File: src/rtl/clk_meas_pkg.sv
// Shared defaults and FSM encoding for the clk_in period/duty measurement block.
package clk_meas_pkg;
  localparam int CNT_W_DEF  = 8;
  localparam int LOCK_N_DEF = 4;

  typedef enum logic {
    ST_IDLE    = 1'b0,
    ST_MEASURE = 1'b1
  } state_e;
endpackage

File: src/rtl/sync_2ff.sv
// Two-flop synchronizer bringing an asynchronous level into the clk domain.
module sync_2ff (
  input  logic clk,
  input  logic rst,
  input  logic d,
  output logic q
);
  logic meta_q, sync_q;

  always_ff @(posedge clk or posedge rst) begin
    if (rst) begin
      meta_q <= 1'b0;
      sync_q <= 1'b0;
    end else begin
      meta_q <= d;
      sync_q <= meta_q;
    end
  end

  assign q = sync_q;
endmodule

File: src/rtl/clk_meas.sv
// Measures period and high time of an asynchronous clk_in in clk cycles,
// flags lock after LOCK_N identical periods and sticky overflow on a stalled input.
module clk_meas
  import clk_meas_pkg::*;
#(
  parameter int CNT_W  = CNT_W_DEF,
  parameter int LOCK_N = LOCK_N_DEF
) (
  input  logic             clk,
  input  logic             rst,
  input  logic             en,
  input  logic             clk_in,
  output logic [CNT_W-1:0] period,
  output logic [CNT_W-1:0] high_time,
  output logic             meas_valid,
  output logic             locked,
  output logic             ovf
);
  localparam logic [CNT_W-1:0] CNT_MAX   = '1;
  localparam logic [CNT_W-1:0] CNT_ONE   = CNT_W'(1);
  localparam logic [3:0]       MATCH_TOP = 4'(LOCK_N - 1);

  logic s2, rise;
  state_e state_q, state_d;
  logic s3_q, s3_d;
  logic [CNT_W-1:0] cnt_q, cnt_d, hcnt_q, hcnt_d;
  logic [CNT_W-1:0] period_q, period_d, high_q, high_d;
  logic [3:0] match_q, match_d;
  logic prev_q, prev_d;  // a prior period exists to compare against
  logic mv_q, mv_d, locked_q, locked_d, ovf_q, ovf_d;

  sync_2ff u_sync (
    .clk (clk),
    .rst (rst),
    .d   (clk_in),
    .q   (s2)
  );

  assign rise = s2 & ~s3_q;

  always_comb begin
    state_d  = state_q;
    s3_d     = s2;
    cnt_d    = cnt_q;
    hcnt_d   = hcnt_q;
    period_d = period_q;
    high_d   = high_q;
    match_d  = match_q;
    prev_d   = prev_q;
    mv_d     = 1'b0;
    locked_d = locked_q;
    ovf_d    = ovf_q;
    if (!en) begin
      state_d  = ST_IDLE;
      cnt_d    = '0;
      hcnt_d   = '0;
      period_d = '0;
      high_d   = '0;
      match_d  = '0;
      prev_d   = 1'b0;
      locked_d = 1'b0;
      ovf_d    = 1'b0;
    end else begin
      case (state_q)
        ST_IDLE: begin
          if (rise) begin
            state_d = ST_MEASURE;
            cnt_d   = CNT_ONE;
            hcnt_d  = CNT_ONE;
          end
        end
        ST_MEASURE: begin
          // A rise on the last count still counts as a valid measurement.
          if (rise) begin
            period_d = cnt_q;
            high_d   = hcnt_q;
            mv_d     = 1'b1;
            cnt_d    = CNT_ONE;
            hcnt_d   = CNT_ONE;
            prev_d   = 1'b1;
            if (prev_q && cnt_q == period_q)
              match_d = (match_q == MATCH_TOP) ? match_q : 4'(match_q + 4'd1);
            else
              match_d = '0;
            locked_d = (match_d == MATCH_TOP);
          end else if (cnt_q == CNT_MAX) begin
            state_d  = ST_IDLE;
            ovf_d    = 1'b1;
            locked_d = 1'b0;
            match_d  = '0;
            prev_d   = 1'b0;
            cnt_d    = '0;
            hcnt_d   = '0;
          end else begin
            cnt_d = cnt_q + 1'b1;
            if (s2) hcnt_d = hcnt_q + 1'b1;
          end
        end
        default: state_d = ST_IDLE;
      endcase
    end
  end

  always_ff @(posedge clk or posedge rst) begin
    if (rst) begin
      state_q  <= ST_IDLE;
      s3_q     <= 1'b0;
      cnt_q    <= '0;
      hcnt_q   <= '0;
      period_q <= '0;
      high_q   <= '0;
      match_q  <= '0;
      prev_q   <= 1'b0;
      mv_q     <= 1'b0;
      locked_q <= 1'b0;
      ovf_q    <= 1'b0;
    end else begin
      state_q  <= state_d;
      s3_q     <= s3_d;
      cnt_q    <= cnt_d;
      hcnt_q   <= hcnt_d;
      period_q <= period_d;
      high_q   <= high_d;
      match_q  <= match_d;
      prev_q   <= prev_d;
      mv_q     <= mv_d;
      locked_q <= locked_d;
      ovf_q    <= ovf_d;
    end
  end

  assign period     = period_q;
  assign high_time  = high_q;
  assign meas_valid = mv_q;
  assign locked     = locked_q;
  assign ovf        = ovf_q;
endmodule

File: config.mk
export PLATFORM = asap7
export DESIGN_NAME = clk_meas
export DESIGN_NICKNAME = d
export VERILOG_FILES = /design/src/rtl/clk_meas_pkg.sv /design/src/rtl/sync_2ff.sv /design/src/rtl/clk_meas.sv
export SDC_FILE = /design/constraint.sdc
export NUM_CORES = 1
export LEC_CHECK = 0
export ABC_AREA = 1
export BUFFER_PORTS_ARGS = -buffer_cell BUFx2_ASAP7_75t_R
export CAP_MARGIN = 20
export CORE_MARGIN = 1.2
export CORE_UTILIZATION = 55
export CORNER = WC
export CTS_CLUSTER_DIAMETER = 30
export CTS_CLUSTER_SIZE = 30
export DETAILED_ROUTE_END_ITERATION = 10
export PLACE_DENSITY = 0.76
export SLEW_MARGIN = 25
export SYNTH_ARGS = -nofsm -noshare
export SYNTH_HDL_FRONTEND = slang
export SYNTH_SLANG_ARGS = --single-unit
File: constraint.sdc
# times in ps, capacitances in fF
create_clock -name clk -period 490 [get_ports clk]
set_input_delay 24.5 -clock clk [delete_from_list [all_inputs] [get_ports clk]]
set_output_delay 24.5 -clock clk [all_outputs]
set_load 2 [all_outputs]
File: asap7_excerpts/config.mk
# Some lines of asap7/config.mk
# The design's config.mk overrides what is set with ?=.
export DONT_USE_CELLS          = *x1p*_ASAP7* *xp*_ASAP7*
export DONT_USE_CELLS          += SDF* ICG*
export IO_PLACER_H             ?= M4
export IO_PLACER_V             ?= M5
export MIN_ROUTING_LAYER       ?= M2
export MIN_CLK_ROUTING_LAYER   ?= M4
export MAX_ROUTING_LAYER       ?= M7
File: asap7_excerpts/tech.lef
# Some lines of asap7/lef/asap7_tech_1x_201209.lef
LAYER M1
  TYPE ROUTING ;
  DIRECTION VERTICAL ;
  PITCH 0.036 ;
  WIDTH 0.018 ;
END M1
LAYER M2
  TYPE ROUTING ;
  DIRECTION HORIZONTAL ;
  WIDTH 0.018 ;
  PITCH 0.045 0.036 ;
END M2
LAYER M3
  TYPE ROUTING ;
  DIRECTION VERTICAL ;
  PITCH 0.036 ;
  WIDTH 0.018 ;
END M3
LAYER M4
  TYPE ROUTING ;
  DIRECTION HORIZONTAL ;
  PITCH 0.048 ;
  WIDTH 0.024 ;
END M4
LAYER M5
  TYPE ROUTING ;
  DIRECTION VERTICAL ;
  PITCH 0.048 ;
  WIDTH 0.024 ;
END M5
LAYER M6
  TYPE ROUTING ;
  DIRECTION HORIZONTAL ;
  PITCH 0.064 ;
  WIDTH 0.032 ;
END M6
LAYER M7
  TYPE ROUTING ;
  DIRECTION VERTICAL ;
  PITCH 0.064 ;
  WIDTH 0.032 ;
  TYPE ROUTING ;
  DIRECTION VERTICAL ;
END M7
# Some lines of asap7/lef/asap7sc7p5t_28_R_1x_220121a.lef
SITE asap7sc7p5t
  CLASS CORE ;
  SIZE 0.054 BY 0.270 ;
END asap7sc7p5t
File: asap7_excerpts/setRC.tcl
# Some lines of asap7/setRC.tcl
# Resistance in kohm and capacitance in fF, per um of wire. Final timing uses extracted values instead.
set_layer_rc -layer M2 -resistance 4.62311E-02 -capacitance 1.84542E-01
set_layer_rc -layer M3 -resistance 3.63251E-02 -capacitance 1.53955E-01
set_layer_rc -layer M4 -resistance 2.03083E-02 -capacitance 1.89434E-01
set_layer_rc -layer M5 -resistance 1.93005E-02 -capacitance 1.71593E-01
set_layer_rc -layer M6 -resistance 1.18619E-02 -capacitance 1.76146E-01
set_layer_rc -layer M7 -resistance 1.25311E-02 -capacitance 1.47030E-01
set_wire_rc -signal -resistance 3.23151E-02 -capacitance 1.73323E-01
set_wire_rc -clock -resistance 5.13971E-02 -capacitance 1.44549E-01
File: asap7_excerpts/cells.lib
/* An excerpt, not the whole library; the values are those that the flow read. It holds, for a
   selection of cell families, the type with the most instances after synthesis of the first run.
   Some cells of the worst setup path after synthesis of the first run are included. Some of that
   path's arcs have their delay table, with only the index points near the path's slews and loads.
   Units and nominal conditions, the same in each file, are given once. Other cells, attributes and
   tables are omitted. */
/* asap7/lib/NLDM/asap7sc7p5t_INVBUF_RVT_SS_nldm_220122.lib.gz */
library (asap7sc7p5t_INVBUF_RVT_SS_nldm_211120) {
  delay_model : table_lookup;
  capacitive_load_unit (1,ff);
  leakage_power_unit : "1pW";
  time_unit : "1ps";
  voltage_unit : "1V";
  nom_temperature : 100;
  nom_voltage : 0.63;
  operating_conditions (PVT_0P63V_100C) {
    process : 1;
    temperature : 100;
    voltage : 0.63;
  }
  lu_table_template (delay_template_7x7_x1) {
    variable_1 : input_net_transition;
    variable_2 : total_output_net_capacitance;
  }
  cell (BUFx12f_ASAP7_75t_R) {
    area : 0.26244;
    pin (Y) {
      direction : output;
      function : "A";
      max_capacitance : 368.64;
      timing () {
        related_pin : "A";
        timing_sense : positive_unate;
        timing_type : combinational;
        cell_rise (delay_template_7x7_x1) {
          index_1 ("80, 160");
          index_2 ("11.52, 23.04, 46.08");
          values ( \
            "46.1799, 53.2984, 66.4738", \
            "59.3618, 66.6964, 79.9182" \
          );
        }
      }
    }
    pin (A) {
      direction : input;
      capacitance : 2.17579;
      rise_capacitance : 2.17579;
      fall_capacitance : 2.17482;
    }
  }
  cell (BUFx2_ASAP7_75t_R) {
    area : 0.0729;
    leakage_power () {
      value : 1885.9;
    }
    pin (Y) {
      direction : output;
      function : "A";
      max_capacitance : 92.16;
    }
    pin (A) {
      direction : input;
      capacitance : 0.5065;
      rise_capacitance : 0.5065;
      fall_capacitance : 0.506375;
    }
  }
  cell (INVx1_ASAP7_75t_R) {
    area : 0.04374;
    leakage_power () {
      value : 707.158;
    }
    pin (Y) {
      direction : output;
      function : "!A";
      max_capacitance : 46.08;
    }
    pin (A) {
      direction : input;
      capacitance : 0.578766;
      rise_capacitance : 0.578766;
      fall_capacitance : 0.578112;
    }
  }
}
/* asap7/lib/NLDM/asap7sc7p5t_OA_RVT_SS_nldm_211120.lib.gz */
library (asap7sc7p5t_OA_RVT_SS_nldm_211120) {
  lu_table_template (delay_template_7x7_x1) {
    variable_1 : input_net_transition;
    variable_2 : total_output_net_capacitance;
  }
  cell (OAI21x1_ASAP7_75t_R) {
    area : 0.11664;
    pin (Y) {
      direction : output;
      function : "(!A1 * !A2) + (!B)";
      max_capacitance : 46.08;
      timing () {
        related_pin : "A2";
        timing_sense : negative_unate;
        timing_type : combinational;
        cell_rise (delay_template_7x7_x1) {
          index_1 ("40, 80");
          index_2 ("2.88, 5.76, 11.52, 23.04");
          values ( \
            "37.8724, 56.1437, 92.663, 165.4", \
            "46.5346, 66.335, 102.907, 175.657" \
          );
        }
      }
    }
    pin (A1) {
      direction : input;
      capacitance : 1.02824;
      rise_capacitance : 1.02824;
      fall_capacitance : 1.01848;
    }
    pin (A2) {
      direction : input;
      capacitance : 0.874367;
      rise_capacitance : 0.874367;
      fall_capacitance : 0.872499;
    }
    pin (B) {
      direction : input;
      capacitance : 1.16756;
      rise_capacitance : 1.16664;
      fall_capacitance : 1.16756;
    }
  }
}
/* asap7/lib/NLDM/asap7sc7p5t_SEQ_RVT_SS_nldm_220123.lib */
library (asap7sc7p5t_SEQ_RVT_SS_nldm_220123) {
  lu_table_template (delay_template_7x7) {
    variable_1 : input_net_transition;
    variable_2 : total_output_net_capacitance;
  }
  cell (DFFASRHQNx1_ASAP7_75t_R) {
    area : 0.37908;
    leakage_power () {
      value : 4004.39;
    }
    pin (QN) {
      direction : output;
      function : "IQN";
      max_capacitance : 46.08;
      timing () {
        related_pin : "CLK";
        timing_sense : non_unate;
        timing_type : rising_edge;
        cell_rise (delay_template_7x7) {
          index_1 ("5, 10");
          index_2 ("2.88, 5.76");
          values ( \
            "97.0244, 119.339", \
            "98.8772, 121.191" \
          );
        }
      }
    }
    pin (CLK) {
      direction : input;
      capacitance : 0.433982;
      rise_capacitance : 0.433982;
      fall_capacitance : 0.433396;
    }
    pin (D) {
      direction : input;
      capacitance : 0.527811;
      rise_capacitance : 0.527811;
      fall_capacitance : 0.521693;
    }
    pin (RESETN) {
      direction : input;
      capacitance : 0.704025;
      rise_capacitance : 0.704025;
      fall_capacitance : 0.701066;
    }
    pin (SETN) {
      direction : input;
      capacitance : 1.02641;
      rise_capacitance : 1.02641;
      fall_capacitance : 1.0259;
    }
    ff (IQN,IQNN) {
      clear : "!SETN";
      clocked_on : "CLK";
      next_state : "!D";
      preset : "!RESETN";
    }
  }
}
/* asap7/lib/NLDM/asap7sc7p5t_SIMPLE_RVT_SS_nldm_211120.lib.gz */
library (asap7sc7p5t_SIMPLE_RVT_SS_nldm_211120) {
  lu_table_template (delay_template_7x7_x1) {
    variable_1 : input_net_transition;
    variable_2 : total_output_net_capacitance;
  }
  cell (NAND2x1_ASAP7_75t_R) {
    area : 0.08748;
    leakage_power () {
      value : 1019.9;
    }
    pin (Y) {
      direction : output;
      function : "(!A) + (!B)";
      max_capacitance : 46.08;
    }
    pin (A) {
      direction : input;
      capacitance : 0.924899;
      rise_capacitance : 0.924899;
      fall_capacitance : 0.89242;
    }
    pin (B) {
      direction : input;
      capacitance : 0.924444;
      rise_capacitance : 0.924352;
      fall_capacitance : 0.924444;
    }
  }
  cell (NAND2x2_ASAP7_75t_R) {
    area : 0.1458;
    pin (Y) {
      direction : output;
      function : "(!A) + (!B)";
      max_capacitance : 92.16;
      timing () {
        related_pin : "B";
        timing_sense : negative_unate;
        timing_type : combinational;
        cell_fall (delay_template_7x7_x1) {
          index_1 ("20, 40");
          index_2 ("1.44, 2.88");
          values ( \
            "13.8464, 17.4987", \
            "17.7914, 22.8616" \
          );
        }
      }
    }
    pin (A) {
      direction : input;
      capacitance : 1.79122;
      rise_capacitance : 1.79122;
      fall_capacitance : 1.73033;
    }
    pin (B) {
      direction : input;
      capacitance : 1.91095;
      rise_capacitance : 1.91095;
      fall_capacitance : 1.90864;
    }
  }
  cell (NOR2x1_ASAP7_75t_R) {
    area : 0.08748;
    leakage_power () {
      value : 1352.53;
    }
    pin (Y) {
      direction : output;
      function : "(!A * !B)";
      max_capacitance : 46.08;
    }
    pin (A) {
      direction : input;
      capacitance : 0.940205;
      rise_capacitance : 0.913092;
      fall_capacitance : 0.940205;
    }
    pin (B) {
      direction : input;
      capacitance : 0.955654;
      rise_capacitance : 0.955654;
      fall_capacitance : 0.953931;
    }
  }
  cell (NOR2x2_ASAP7_75t_R) {
    area : 0.1458;
    pin (Y) {
      direction : output;
      function : "(!A * !B)";
      max_capacitance : 92.16;
      timing () {
        related_pin : "B";
        timing_sense : negative_unate;
        timing_type : combinational;
        cell_fall (delay_template_7x7_x1) {
          index_1 ("80, 160");
          index_2 ("2.88, 5.76, 11.52");
          values ( \
            "35.3628, 46.5631, 63.4651", \
            "48.7032, 64.3616, 87.7314" \
          );
        }
      }
    }
    pin (A) {
      direction : input;
      capacitance : 1.81013;
      rise_capacitance : 1.75854;
      fall_capacitance : 1.81013;
    }
    pin (B) {
      direction : input;
      capacitance : 1.92722;
      rise_capacitance : 1.92722;
      fall_capacitance : 1.9247;
    }
  }
}
# Cells and area after synthesis of the first run, for the excerpt's cell types

Instances and area:

| library cell                  | count | area (µm²) |
|---|---|---|
| INVx1                         | 49    | 2.143 |
| DFFASRHQNx1                   | 44    | 16.680 |
| BUFx2                         | 21    | 1.531 |
| NOR2x1                        | 20    | 1.750 |
| NAND2x1                       | 19    | 1.662 |
| OAI21x1                       | 17    | 1.983 |
| NAND2x2                       | 6     | 0.875 |
| NOR2x2                        | 2     | 0.292 |
| BUFx12f                       | 1     | 0.262 |
| types not in the excerpt (20) | 79    | 9.346 |
| total                         | 258   | 36.523 |

# Worst setup path after synthesis of the first run, arc by arc

Ideal clock, no wire load.

Path kind: reg-to-reg
Clock arrival at the launching flip-flop: 0.0 ps

Arc by arc:

| library cell | pins      | edge in and out | input slew (ps) | fanout | output load (fF) | arc delay (ps) | output arrival (ps) |
|---|---|---|---|---|---|---|---|
| DFFASRHQNx1  | CLK to QN | rise to rise    | 0.0             | 4      | 4.66             | 108.9          | 108.9 |
| NOR2x2       | B to Y    | rise to fall    | 86.0            | 3      | 4.28             | 42.0           | 150.9 |
| NAND3x2      | A to Y    | fall to rise    | 42.7            | 4      | 3.82             | 35.8           | 186.7 |
| OAI21x1      | A1 to Y   | rise to fall    | 50.4            | 8      | 5.52             | 43.8           | 230.6 |
| OAI21x1      | A2 to Y   | fall to rise    | 60.0            | 6      | 5.97             | 62.5           | 293.1 |
| BUFx12f      | A to Y    | rise to rise    | 98.9            | 10     | 14.70            | 51.3           | 344.4 |
| NAND2x2      | B to Y    | rise to fall    | 27.7            | 1      | 1.17             | 14.6           | 358.9 |
| OAI21x1      | B to Y    | fall to rise    | 18.7            | 1      | 0.53             | 11.9           | 370.9 |

Data arrival time: 370.9 ps
Required time: 453.2 ps
Path slack: 82.4 ps

==> impl_results.rst, run 1 <==
.. list-table::
   :header-rows: 1

   * - Metric
     - Value
   * - Run status
     - finished clean
   * - Average wire per standard cell
     - 1.54 µm
   * - Clock period minus worst slack
     - 432 ps
   * - WP data arrival
     - 487 ps
   * - Dominant register cell in the synthesized netlist
     - DFFASRHQNx1
   * - Worst Path Required
     - 546 ps
   * - Antenna Nets Post-Route
     - 0
   * - Most frequent cells in the layout
     - INVx1 (48), DFFASRHQNx1 (44), TIEHIx1 (44)
   * - Setup tns final
     - 0 ps
   * - Maximum number of pins on one net before global-route repair
     - 40
   * - Clock root buffer
     - BUFx2
   * - Static Leakage
     - 0.416 µW
   * - Inserted Clock Buffers
     - 5
   * - Ports
     - 23
   * - CTS tree
     - done
   * - Post-synth design cell area
     - 36.5 µm²
   * - Insertion delay of the later-clocked pin in the worst-skew pair
     - 83 ps
   * - Utilization after layout
     - 65.7%
   * - Row cnt
     - 29
   * - Final critical-path share of the clock period
     - 88.1%
   * - Count of maximum capacitance violations
     - 0
   * - Global-route wire length before repair
     - 975 µm
   * - Library cells used by synthesis
     - 29
   * - Global routing's busiest layer
     - M2
   * - Slew at the pin with the worst max-slew slack
     - 179 ps
   * - M4 track demand over resource in global routing
     - 2.00%
   * - Category of the critical setup timing path
     - flop to flop
   * - Drt first pass iters
     - 2
   * - Setup repair after global routing missed its margin
     - false
   * - 1st-iter DRT viols
     - 87
   * - Total Routing Usage GR
     - 6.78%
   * - Yosys warning count
     - 1
   * - Clock-pin slew on the worst setup and hold paths
     - 61 ps
   * - Global Route M3 Usage
     - 13.2%
   * - Pins over their slew limit
     - 0
   * - Post-synthesis sequential area ratio
     - 45.7%
   * - Post-synthesis async set-or-reset flop share
     - 100%
   * - Critical-path maximum fanout
     - 8
   * - Fin Clk Skew
     - 8.59 ps
   * - Area growth, synth to finish
     - 14.1%
   * - Fraction of final layout cells with drive strength greater than 1
     - 25.9%
   * - Max Fclk
     - 2320 MHz
   * - PortBufs
     - 22
   * - Routed vias
     - 2292
   * - Ratio of routed vias to standard cells
     - 6.06
   * - CTS HTree Levels
     - 2
   * - Peak supply drop
     - 0.930 mV
   * - Yosys reg bits
     - 44
   * - Final Instance Area
     - 41.7 µm²
   * - Cells after synthesis
     - 258
   * - Diodes inserted
     - 0
   * - Total count of hold-check failures in the final report
     - 0
   * - Initial core utilization
     - 57.6%
   * - Setup repair bufs after CTS
     - 0
   * - Worst min path class
     - primary input to flop
   * - Most common cell after layout, fill and taps aside
     - INVx1
   * - Floorplan core area
     - 63.4 µm²
   * - Clock sink count
     - 44
   * - DRC violations left
     - 0
   * - Max-slew headroom
     - 44.0%
   * - Routability congestion estimate from global placement
     - 0.539
   * - Final hold slack
     - 9.02 ps
   * - Deepest clock path buffer count
     - 2
   * - Post-detailed-placement cell area
     - 40.2 µm²
   * - Final net count
     - 323
   * - X dimension of the die
     - 10.5 µm
   * - Vertical die dimension
     - 10.5 µm
   * - Crit. End Element
     - flop
   * - Worst setup SP type
     - flop
   * - Die area
     - 111 µm²
   * - Mean area per synthesized cell
     - 0.142 µm²
   * - Power density over the cells
     - 3060 nW/µm²
   * - Residual overflow from global routing
     - 0
   * - GRT M2 Usage
     - 16.3%
   * - Number of global-route vias before repair
     - 2112
   * - Setup slack, reg-to-reg
     - 58 ps
   * - HPWL after DPL
     - 435 µm
   * - Endpoints failing setup
     - 0
   * - Routed wire length
     - 584 µm
-- path summary, 6_finish.rpt --
| path | startpoint | cells past startpoint | endpoint |
|---|---|---|---|
| max in group asynchronous | rst | 5 | hcnt_q[2]$_DFFE_PP0P_ |
| hold reg to reg | u_sync.meta_q$_DFF_PP0_ | 1 | u_sync.q$_DFF_PP0_ |
| setup reg to reg | state_q$_DFF_PP0_ | 6 | hcnt_q[2]$_DFFE_PP0P_ |
| min in group asynchronous | rst | 4 | high_time[0]$_DFFE_PP0P_ |
| setup / recovery | state_q$_DFF_PP0_ | 6 | hcnt_q[2]$_DFFE_PP0P_ |
| hold / removal | clk_in | 4 | u_sync.meta_q$_DFF_PP0_ |
-- critical path, stage by stage, from the launching register on --
cell and delay [ps]:
DFFASRHQNx1 130, AND2x2 57, NAND2x1 59, OAI21x1 35
BUFx2 61, NAND2x1 26, OA21x2 35
-- cell families after synthesis --
logic type | after synthesis | synth area share [%]
and+or+nand+nor | 73 | 20.8
AOI/OAI and AO/OA | 54 | 16.8
buffers and inverters | 74 | 11.3
other | 1 | 0.120
DFF | 44 | 45.7
xor gates and xnor gates | 12 | 5.27
-- registers in the layout, indices dropped and copies added (netlist names), 4 cells and up --
signal and count:
high_time 8, match_q 4, period 8, cnt_q 8, hcnt_q 8
-- routing by layer --
metal / up-vias / wire (µm)
M1: 884 / -
M2: 1263 / 228
M3: 130 / 286
M4: 15 / 58
M5: 0 / 11
M6: 0 / 0
M7: - / 0
-- cells in the mapped netlist (2+ instances only) --
| master | instances | share of area, % |
|---|---|---|
| OA21x2 | 5 | 1.4 |
| DFFASRHQNx1 | 44 | 46 |
| OAI21x1 | 17 | 5.4 |
| NAND3x2 | 2 | 1.6 |
| NOR3x1 | 2 | 0.88 |
| NAND2x2 | 6 | 2.4 |
| NAND2x1 | 19 | 4.6 |
| NOR2x1 | 20 | 4.8 |
| NOR2x2 | 2 | 0.80 |
| OR3x1 | 6 | 1.4 |
| BUFx2 | 21 | 4.2 |
| INVx2 | 2 | 0.32 |
| AO21x1 | 8 | 1.9 |
| AOI21x1 | 2 | 0.64 |
| AO32x1 | 18 | 5.7 |
| OR2x2 | 2 | 0.48 |
| INVx1 | 49 | 5.9 |
| XOR2x2 | 12 | 5.3 |
| AND2x2 | 8 | 1.9 |
| NAND3x1 | 2 | 0.88 |
| AND3x1 | 3 | 0.72 |
-- stage by stage --
stage	power (µW)	worst slack (ps)	instances
6_report	127	58.4	378
3_3_place_gp	74.9	77.3	363
4_1_cts	128	57.0	377
3_5_place_dp	75.1	69.5	363
2_1_floorplan	72.9	82.4	301
5_1_grt	132	41.3	378
-- report_power, final --
group	total, µW	leakage [µW]	internal (µW)	switching, µW
sequential	53.1	0.0835	50.8	2.27
clock	53.1	0.0165	27.0	26.2
combinational	21.1	0.316	6.69	14.1
-- repair_timing --
item / CTS / global route
gates resized for setup: 0 / 0
hold buffers: 6 / 1
endpoints found under the setup margin: 0 / 0
endpoints found under the hold margin: 40 / 4
-- final cells by class --
class	count	area, µm²
timing repair buffer	33	2.41
multi-input combinational	139	15.7
fill	354	21.7
sequential	44	16.7
clock buffer	8	0.948
inverter	52	2.38
tap	58	1.69
tie	44	1.92
(Power assumes the default switching activity.)
==> run 2: changes to the inputs <==
Settings changed: REMOVE_ABC_BUFFERS set to 1.
==> impl_results.rst, run 2 (synthesis results as in run 1) <==
.. list-table::
   :header-rows: 1

   * - Metric
     - Value
   * - Number of filler cells placed in the layout
     - 373
   * - PortBufs
     - 22
   * - Worst Reg2Reg Path Length in Cells
     - 7
   * - Post-CTS resize count
     - 0
   * - Part of the total power dissipated in the clock network
     - 36.5%
   * - Insertion delay of the later-clocked pin in the worst-skew pair
     - 83 ps
   * - Clock sink count
     - 44
   * - Hold Crit Depth
     - 4
   * - CTS HTree Levels
     - 2
   * - Antenna Nets Post-Route
     - 0
   * - Power density over the cells
     - 2830 nW/µm²
   * - X dimension of the die
     - 10.5 µm
   * - Slew at the pin with the worst max-slew slack
     - 182 ps
   * - Wire length on M4
     - 55 µm
   * - Startpoint of the most critical register-to-register path
     - cnt_q[1]$_DFFE_PP0P_
   * - Critical path's most frequent cell
     - OAI21x1
   * - Crit path cell chain
     - NOR2x2 > NAND3x2 > OAI21x1 > OAI21x1 > BUFx3 > NAND2x1 > OA21x2
   * - Run status
     - finished clean
   * - Residual overflow from global routing
     - 0
   * - Max Fclk
     - 2360 MHz
   * - Internal power contribution
     - 73.0 µW
   * - Clock root buffer
     - BUFx2
   * - DRC violations left
     - 0
   * - Clock-pin slew on the worst setup and hold paths
     - 65 ps
   * - Reg2reg end
     - hcnt_q[2]$_DFFE_PP0P_
   * - Setup slack, reg-to-reg
     - 67 ps
   * - Initial core utilization
     - 57.6%
   * - Cell family contributing the most delay on the critical path
     - flip-flops
   * - Clock period minus worst slack
     - 423 ps
   * - Fraction of final layout cells with drive strength greater than 1
     - 25.9%
   * - Most frequent cells in the layout
     - INVx1 (48), DFFASRHQNx1 (44), TIEHIx1 (44)
   * - Global-route wire length before repair
     - 976 µm
   * - Total count of hold-check failures in the final report
     - 0
   * - Net switching share of the total power
     - 37.4%
   * - Ports
     - 23
   * - Area growth, synth to finish
     - 13.5%
   * - Share of power burned in combinational logic
     - 18.2%
   * - Fin Clk Skew
     - 10.8 ps
   * - Crit. End Element
     - flop
   * - Max-slew headroom
     - 43.2%
   * - CTS tree
     - done
   * - 1st-iter DRT viols
     - 38
   * - Drt first pass iters
     - 3
   * - Sequential Power Share
     - 45.3%
   * - Count of maximum capacitance violations
     - 0
   * - Endpoints failing setup
     - 0
   * - HPWL after DPL
     - 445 µm
   * - M3 Wirelength
     - 303 µm
   * - Routability congestion estimate from global placement
     - 0.524
   * - Slowest cell on crit path
     - DFFASRHQNx1
   * - Routed vias
     - 2309
   * - Worst setup SP type
     - flop
   * - Sum of internal, switching and leakage power
     - 117 µW
   * - Final net count
     - 323
   * - WP data arrival
     - 481 ps
   * - Routed length on M2
     - 218 µm
   * - Maximum number of pins on one net before global-route repair
     - 40
   * - Ratio of routed vias to standard cells
     - 6.11
   * - Setup repair after global routing missed its margin
     - false
   * - Post-detailed-placement cell area
     - 40.2 µm²
   * - Inserted Clock Buffers
     - 5
   * - Peak supply drop
     - 1.13 mV
   * - GRT M2 Usage
     - 15.2%
   * - Endpoint with the worst hold slack
     - u_sync.meta_q$_DFF_PP0_
   * - Diodes inserted
     - 0
   * - Row cnt
     - 29
   * - Worst setup slack after layout
     - 67.2 ps
   * - Deepest clock path buffer count
     - 2
   * - Number of global-route vias before repair
     - 2205
   * - Setup tns final
     - 0 ps
   * - Switching power total
     - 43.9 µW
   * - Worst min path class
     - primary input to flop
   * - Floorplan core area
     - 63.4 µm²
   * - Critical-path maximum fanout
     - 11
   * - Pins over their slew limit
     - 0
   * - Average wire per standard cell
     - 1.56 µm
   * - Largest stage delay on the critical path
     - 136 ps
   * - Category of the critical setup timing path
     - flop to flop
   * - Die area
     - 111 µm²
   * - Most common cell after layout, fill and taps aside
     - INVx1
   * - Setup repair bufs after CTS
     - 0
   * - M4 track demand over resource in global routing
     - 1.92%
   * - Worst Path Required
     - 548 ps
   * - Total Routing Usage GR
     - 6.76%
   * - Final critical-path share of the clock period
     - 86.3%
   * - Vertical die dimension
     - 10.5 µm
   * - Static Leakage
     - 0.410 µW
   * - Global Route M3 Usage
     - 14.1%
   * - Global routing's busiest layer
     - M2
   * - Final Instance Area
     - 41.5 µm²
   * - Combined buffer and inverter count along the critical path
     - 1
   * - Source of the critical timing path
     - cnt_q[1]$_DFFE_PP0P_
   * - Hold-fix buffers, CTS
     - 7
   * - Routed wire length
     - 590 µm
   * - Post-Place Setup Slack
     - 71.9 ps
   * - Worst Min Path Start
     - clk_in
[run 2: cell types whose count changed in the layout (fill, tap and decap cells not counted), sizes merged]
cell,previous run,this run
BUF,41,39
INV,52,54
[run 2: worst max-delay path by stage]
| stage | to | slack, ps | depth (start not counted) |
|---|---|---|---|
| after global routing | hcnt_q[5]$_DFFE_PP0P_ | 49 | 7 |
| after detailed placement | hcnt_q[2]$_DFFE_PP0P_ | 72 | 7 |
| final | hcnt_q[2]$_DFFE_PP0P_ | 67 | 7 |
| after global placement | hcnt_q[2]$_DFFE_PP0P_ | 79 | 7 |
| after CTS | hcnt_q[6]$_DFFE_PP0P_ | 64 | 7 |
| after floorplan | hcnt_q[0]$_DFFE_PP0P_ | 5 | 5 |
[run 2: power by group through the flow]
stage	Combinational, µW	Sequential (µW)	Clock (µW)
after floorplan	16.7	54.6	0
after global placement	20.2	54.8	0
after detailed placement	20.4	54.9	0
after CTS	21.2	53.2	43.4
after global routing	22.5	53.4	45.6
final	21.3	53.2	42.8
[run 2: tightest hold or removal path: stages]
cell and delay, ps:
BUFx2 23, BUFx2 26, BUFx2 26, BUFx2 27
[run 2: layout make-up]
type	instances	area [µm²]	share of cell area, %
inverter	52	2.38	5.73
multi-input combinational	139	15.7	37.8
tap	58	1.69	4.08
tie	44	1.92	4.64
sequential	44	16.7	40.2
timing repair buffer	33	2.42	5.84
clock buffer	6	0.539	1.30
clock inverter	2	0.175	0.422
[run 2: through the flow]
step	hold WS [ps]	util, %	std cells
after global routing	1.14	65.4	378
after floorplan	5.64	-	279
after CTS	5.92	65.4	378
final	7.53	65.4	378
after global placement	31.3	63.4	363
after detailed placement	32.0	63.4	363
[run 2: routing by layer]
metal  vias to the layer above  share of wire (%)
M3                         116                 51
M6                           0                  0
M5                           0                2.2
M1                         883                  -
M4                          18                9.3
M7                           -                  0
M2                        1292                 37
==> run 3: changes to the inputs <==
Settings changed: RECOVER_POWER set to 50.
==> impl_results.rst, run 3 (synthesis results as in run 1) <==
.. list-table::
   :header-rows: 1

   * - Metric
     - Value
   * - 1st-iter DRT viols
     - 38
   * - Floorplan core area
     - 63.4 µm²
   * - Average wire per standard cell
     - 1.56 µm
   * - Slew at the pin with the worst max-slew slack
     - 520 ps
   * - Endpoints failing setup
     - 0
   * - Critical path's most frequent cell
     - OAI21x1
   * - Total Routing Usage GR
     - 6.76%
   * - Row cnt
     - 29
   * - Run status
     - complete, but fails checks
   * - Total count of hold-check failures in the final report
     - 0
   * - Deepest clock path buffer count
     - 2
   * - Clock root buffer
     - BUFx2
   * - Most common cell after layout, fill and taps aside
     - INVx1
   * - Worst Path Required
     - 548 ps
   * - CTS tree
     - done
   * - Routed wire length
     - 590 µm
   * - Hold Crit Depth
     - 4
   * - Violations in the final reports
     - slew limit
   * - Count of maximum capacitance violations
     - 0
   * - Global-route wire length before repair
     - 976 µm
   * - X dimension of the die
     - 10.5 µm
   * - Max-slew headroom
     - -62.4%
   * - PortBufs
     - 22
   * - Largest stage delay on the critical path
     - 136 ps
   * - Peak supply drop
     - 1.13 mV
   * - CTS HTree Levels
     - 2
   * - Category of the critical setup timing path
     - flop to flop
   * - Pins over their slew limit
     - 40
   * - Routability congestion estimate from global placement
     - 0.524
   * - Final net count
     - 323
   * - Startpoint of the most critical register-to-register path
     - cnt_q[1]$_DFFE_PP0P_
   * - HPWL after DPL
     - 445 µm
   * - Final critical-path share of the clock period
     - 86.3%
   * - Residual overflow from global routing
     - 0
   * - Ports
     - 23
   * - Clock sink count
     - 44
   * - Maximum number of pins on one net before global-route repair
     - 40
   * - Area growth, synth to finish
     - 13.5%
   * - Static Leakage
     - 0.410 µW
   * - Max Fclk
     - 2370 MHz
   * - Ratio of routed vias to standard cells
     - 6.10
   * - Slowest cell on crit path
     - DFFASRHQNx1
   * - Power density over the cells
     - 2830 nW/µm²
   * - Vertical die dimension
     - 10.5 µm
   * - Setup repair bufs after CTS
     - 0
   * - Reg2reg end
     - hcnt_q[2]$_DFFE_PP0P_
   * - Drt first pass iters
     - 3
   * - Antenna Nets Post-Route
     - 0
   * - Die area
     - 111 µm²
   * - Setup tns final
     - 0 ps
   * - Setup repair after global routing missed its margin
     - false
   * - Fin Clk Skew
     - 10.8 ps
   * - Setup slack, reg-to-reg
     - 67 ps
   * - Fraction of final layout cells with drive strength greater than 1
     - 25.6%
   * - Clock period minus worst slack
     - 423 ps
   * - Most frequent cells in the layout
     - INVx1 (49), DFFASRHQNx1 (44), TIEHIx1 (44)
   * - Number of global-route vias before repair
     - 2205
   * - Worst Min Path Start
     - clk_in
   * - Routed vias
     - 2305
   * - Clock-pin slew on the worst setup and hold paths
     - 65 ps
   * - Diodes inserted
     - 0
   * - Endpoint with the worst hold slack
     - u_sync.meta_q$_DFF_PP0_
   * - Inserted Clock Buffers
     - 5
   * - DRC violations left
     - 0
   * - Insertion delay of the later-clocked pin in the worst-skew pair
     - 83 ps
   * - Worst min path class
     - primary input to flop
   * - Initial core utilization
     - 57.6%
   * - Critical-path maximum fanout
     - 11
   * - Post-detailed-placement cell area
     - 40.2 µm²
   * - Worst Reg2Reg Path Length in Cells
     - 7
   * - Crit. End Element
     - flop
   * - WP data arrival
     - 481 ps
   * - Worst setup SP type
     - flop
   * - Final Instance Area
     - 41.4 µm²
   * - Crit path cell chain
     - NOR2x2 > NAND3x2 > OAI21x1 > OAI21x1 > BUFx3 > NAND2x1 > OA21x2
-- run 3: cell types whose count changed in the layout (fill, tap and decap cells not counted) --
cell,delta
INVx1,+1
INVx3,-1
-- run 3: final cells by class --
class                      count  area (µm²)
sequential                    44        16.7
timing repair buffer          33        2.42
fill                         374        22.0
clock buffer                   6       0.539
multi-input combinational    139        15.7
tap                           58        1.69
tie                           44        1.92
inverter                      52        2.35
clock inverter                 2       0.175
-- run 3: metal layers --
metal	share of wire, %	global-route usage, %	wire (µm)	vias to the layer above
M2	37	15.2	217	1287
M4	9.5	1.92	56	18
M1	-	-	-	883
M7	0	0	0	-
M3	51	14.1	303	117
M6	0	0	0	0
M5	2.2	1.54	13	0
-- run 3: metrics by stage --
stage / util (%) / instances / hold WS, ps / power, µW / worst slack, ps
5_1_grt: 65.3 / 378 / 1.14 / 121 / 48.5
6_report: 65.3 / 378 / 7.53 / 117 / 67.2
4_1_cts: 65.4 / 378 / 5.92 / 118 / 63.6
3_3_place_gp: 63.4 / 363 / 31.3 / 75.0 / 78.7
3_5_place_dp: 63.4 / 363 / 32.0 / 75.2 / 71.9
2_1_floorplan: - / 279 / 5.64 / 71.3 / 5.33
-- run 3: report_power, final --
part           switching (µW)  leakage (µW)  internal, µW  total, µW
sequential               2.34        0.0835          50.8       53.2
combinational            14.2         0.315          6.72       21.2
clock                    27.3        0.0108          15.5       42.8
-- run 3: critical path: cells and delay by family (launching register included) --
kind	cells	cell delay (ps)
AO/OA/AOI/OAI	3	99
AND/OR/NAND/NOR	3	98
buffers and inverters	1	66
flip-flops	1	136
-- run 3: worst max path at each step --
stage / start / to / slack (ps) / depth (start not counted)
2_1_floorplan: cnt_q[1]$_DFFE_PP0P_ / hcnt_q[0]$_DFFE_PP0P_ / 5 / 5
3_3_place_gp: cnt_q[1]$_DFFE_PP0P_ / hcnt_q[2]$_DFFE_PP0P_ / 79 / 7
3_5_place_dp: cnt_q[1]$_DFFE_PP0P_ / hcnt_q[2]$_DFFE_PP0P_ / 72 / 7
4_1_cts: cnt_q[1]$_DFFE_PP0P_ / hcnt_q[6]$_DFFE_PP0P_ / 64 / 7
5_1_grt: cnt_q[1]$_DFFE_PP0P_ / hcnt_q[5]$_DFFE_PP0P_ / 49 / 7
6_report: cnt_q[1]$_DFFE_PP0P_ / hcnt_q[2]$_DFFE_PP0P_ / 67 / 7
-- run 3: timing repair --
action / CTS / global route
endpoints found under the hold margin: 40 / 0
gates resized for setup: 0 / 0
hold buffers: 7 / 0
endpoints found under the setup margin: 0 / 0
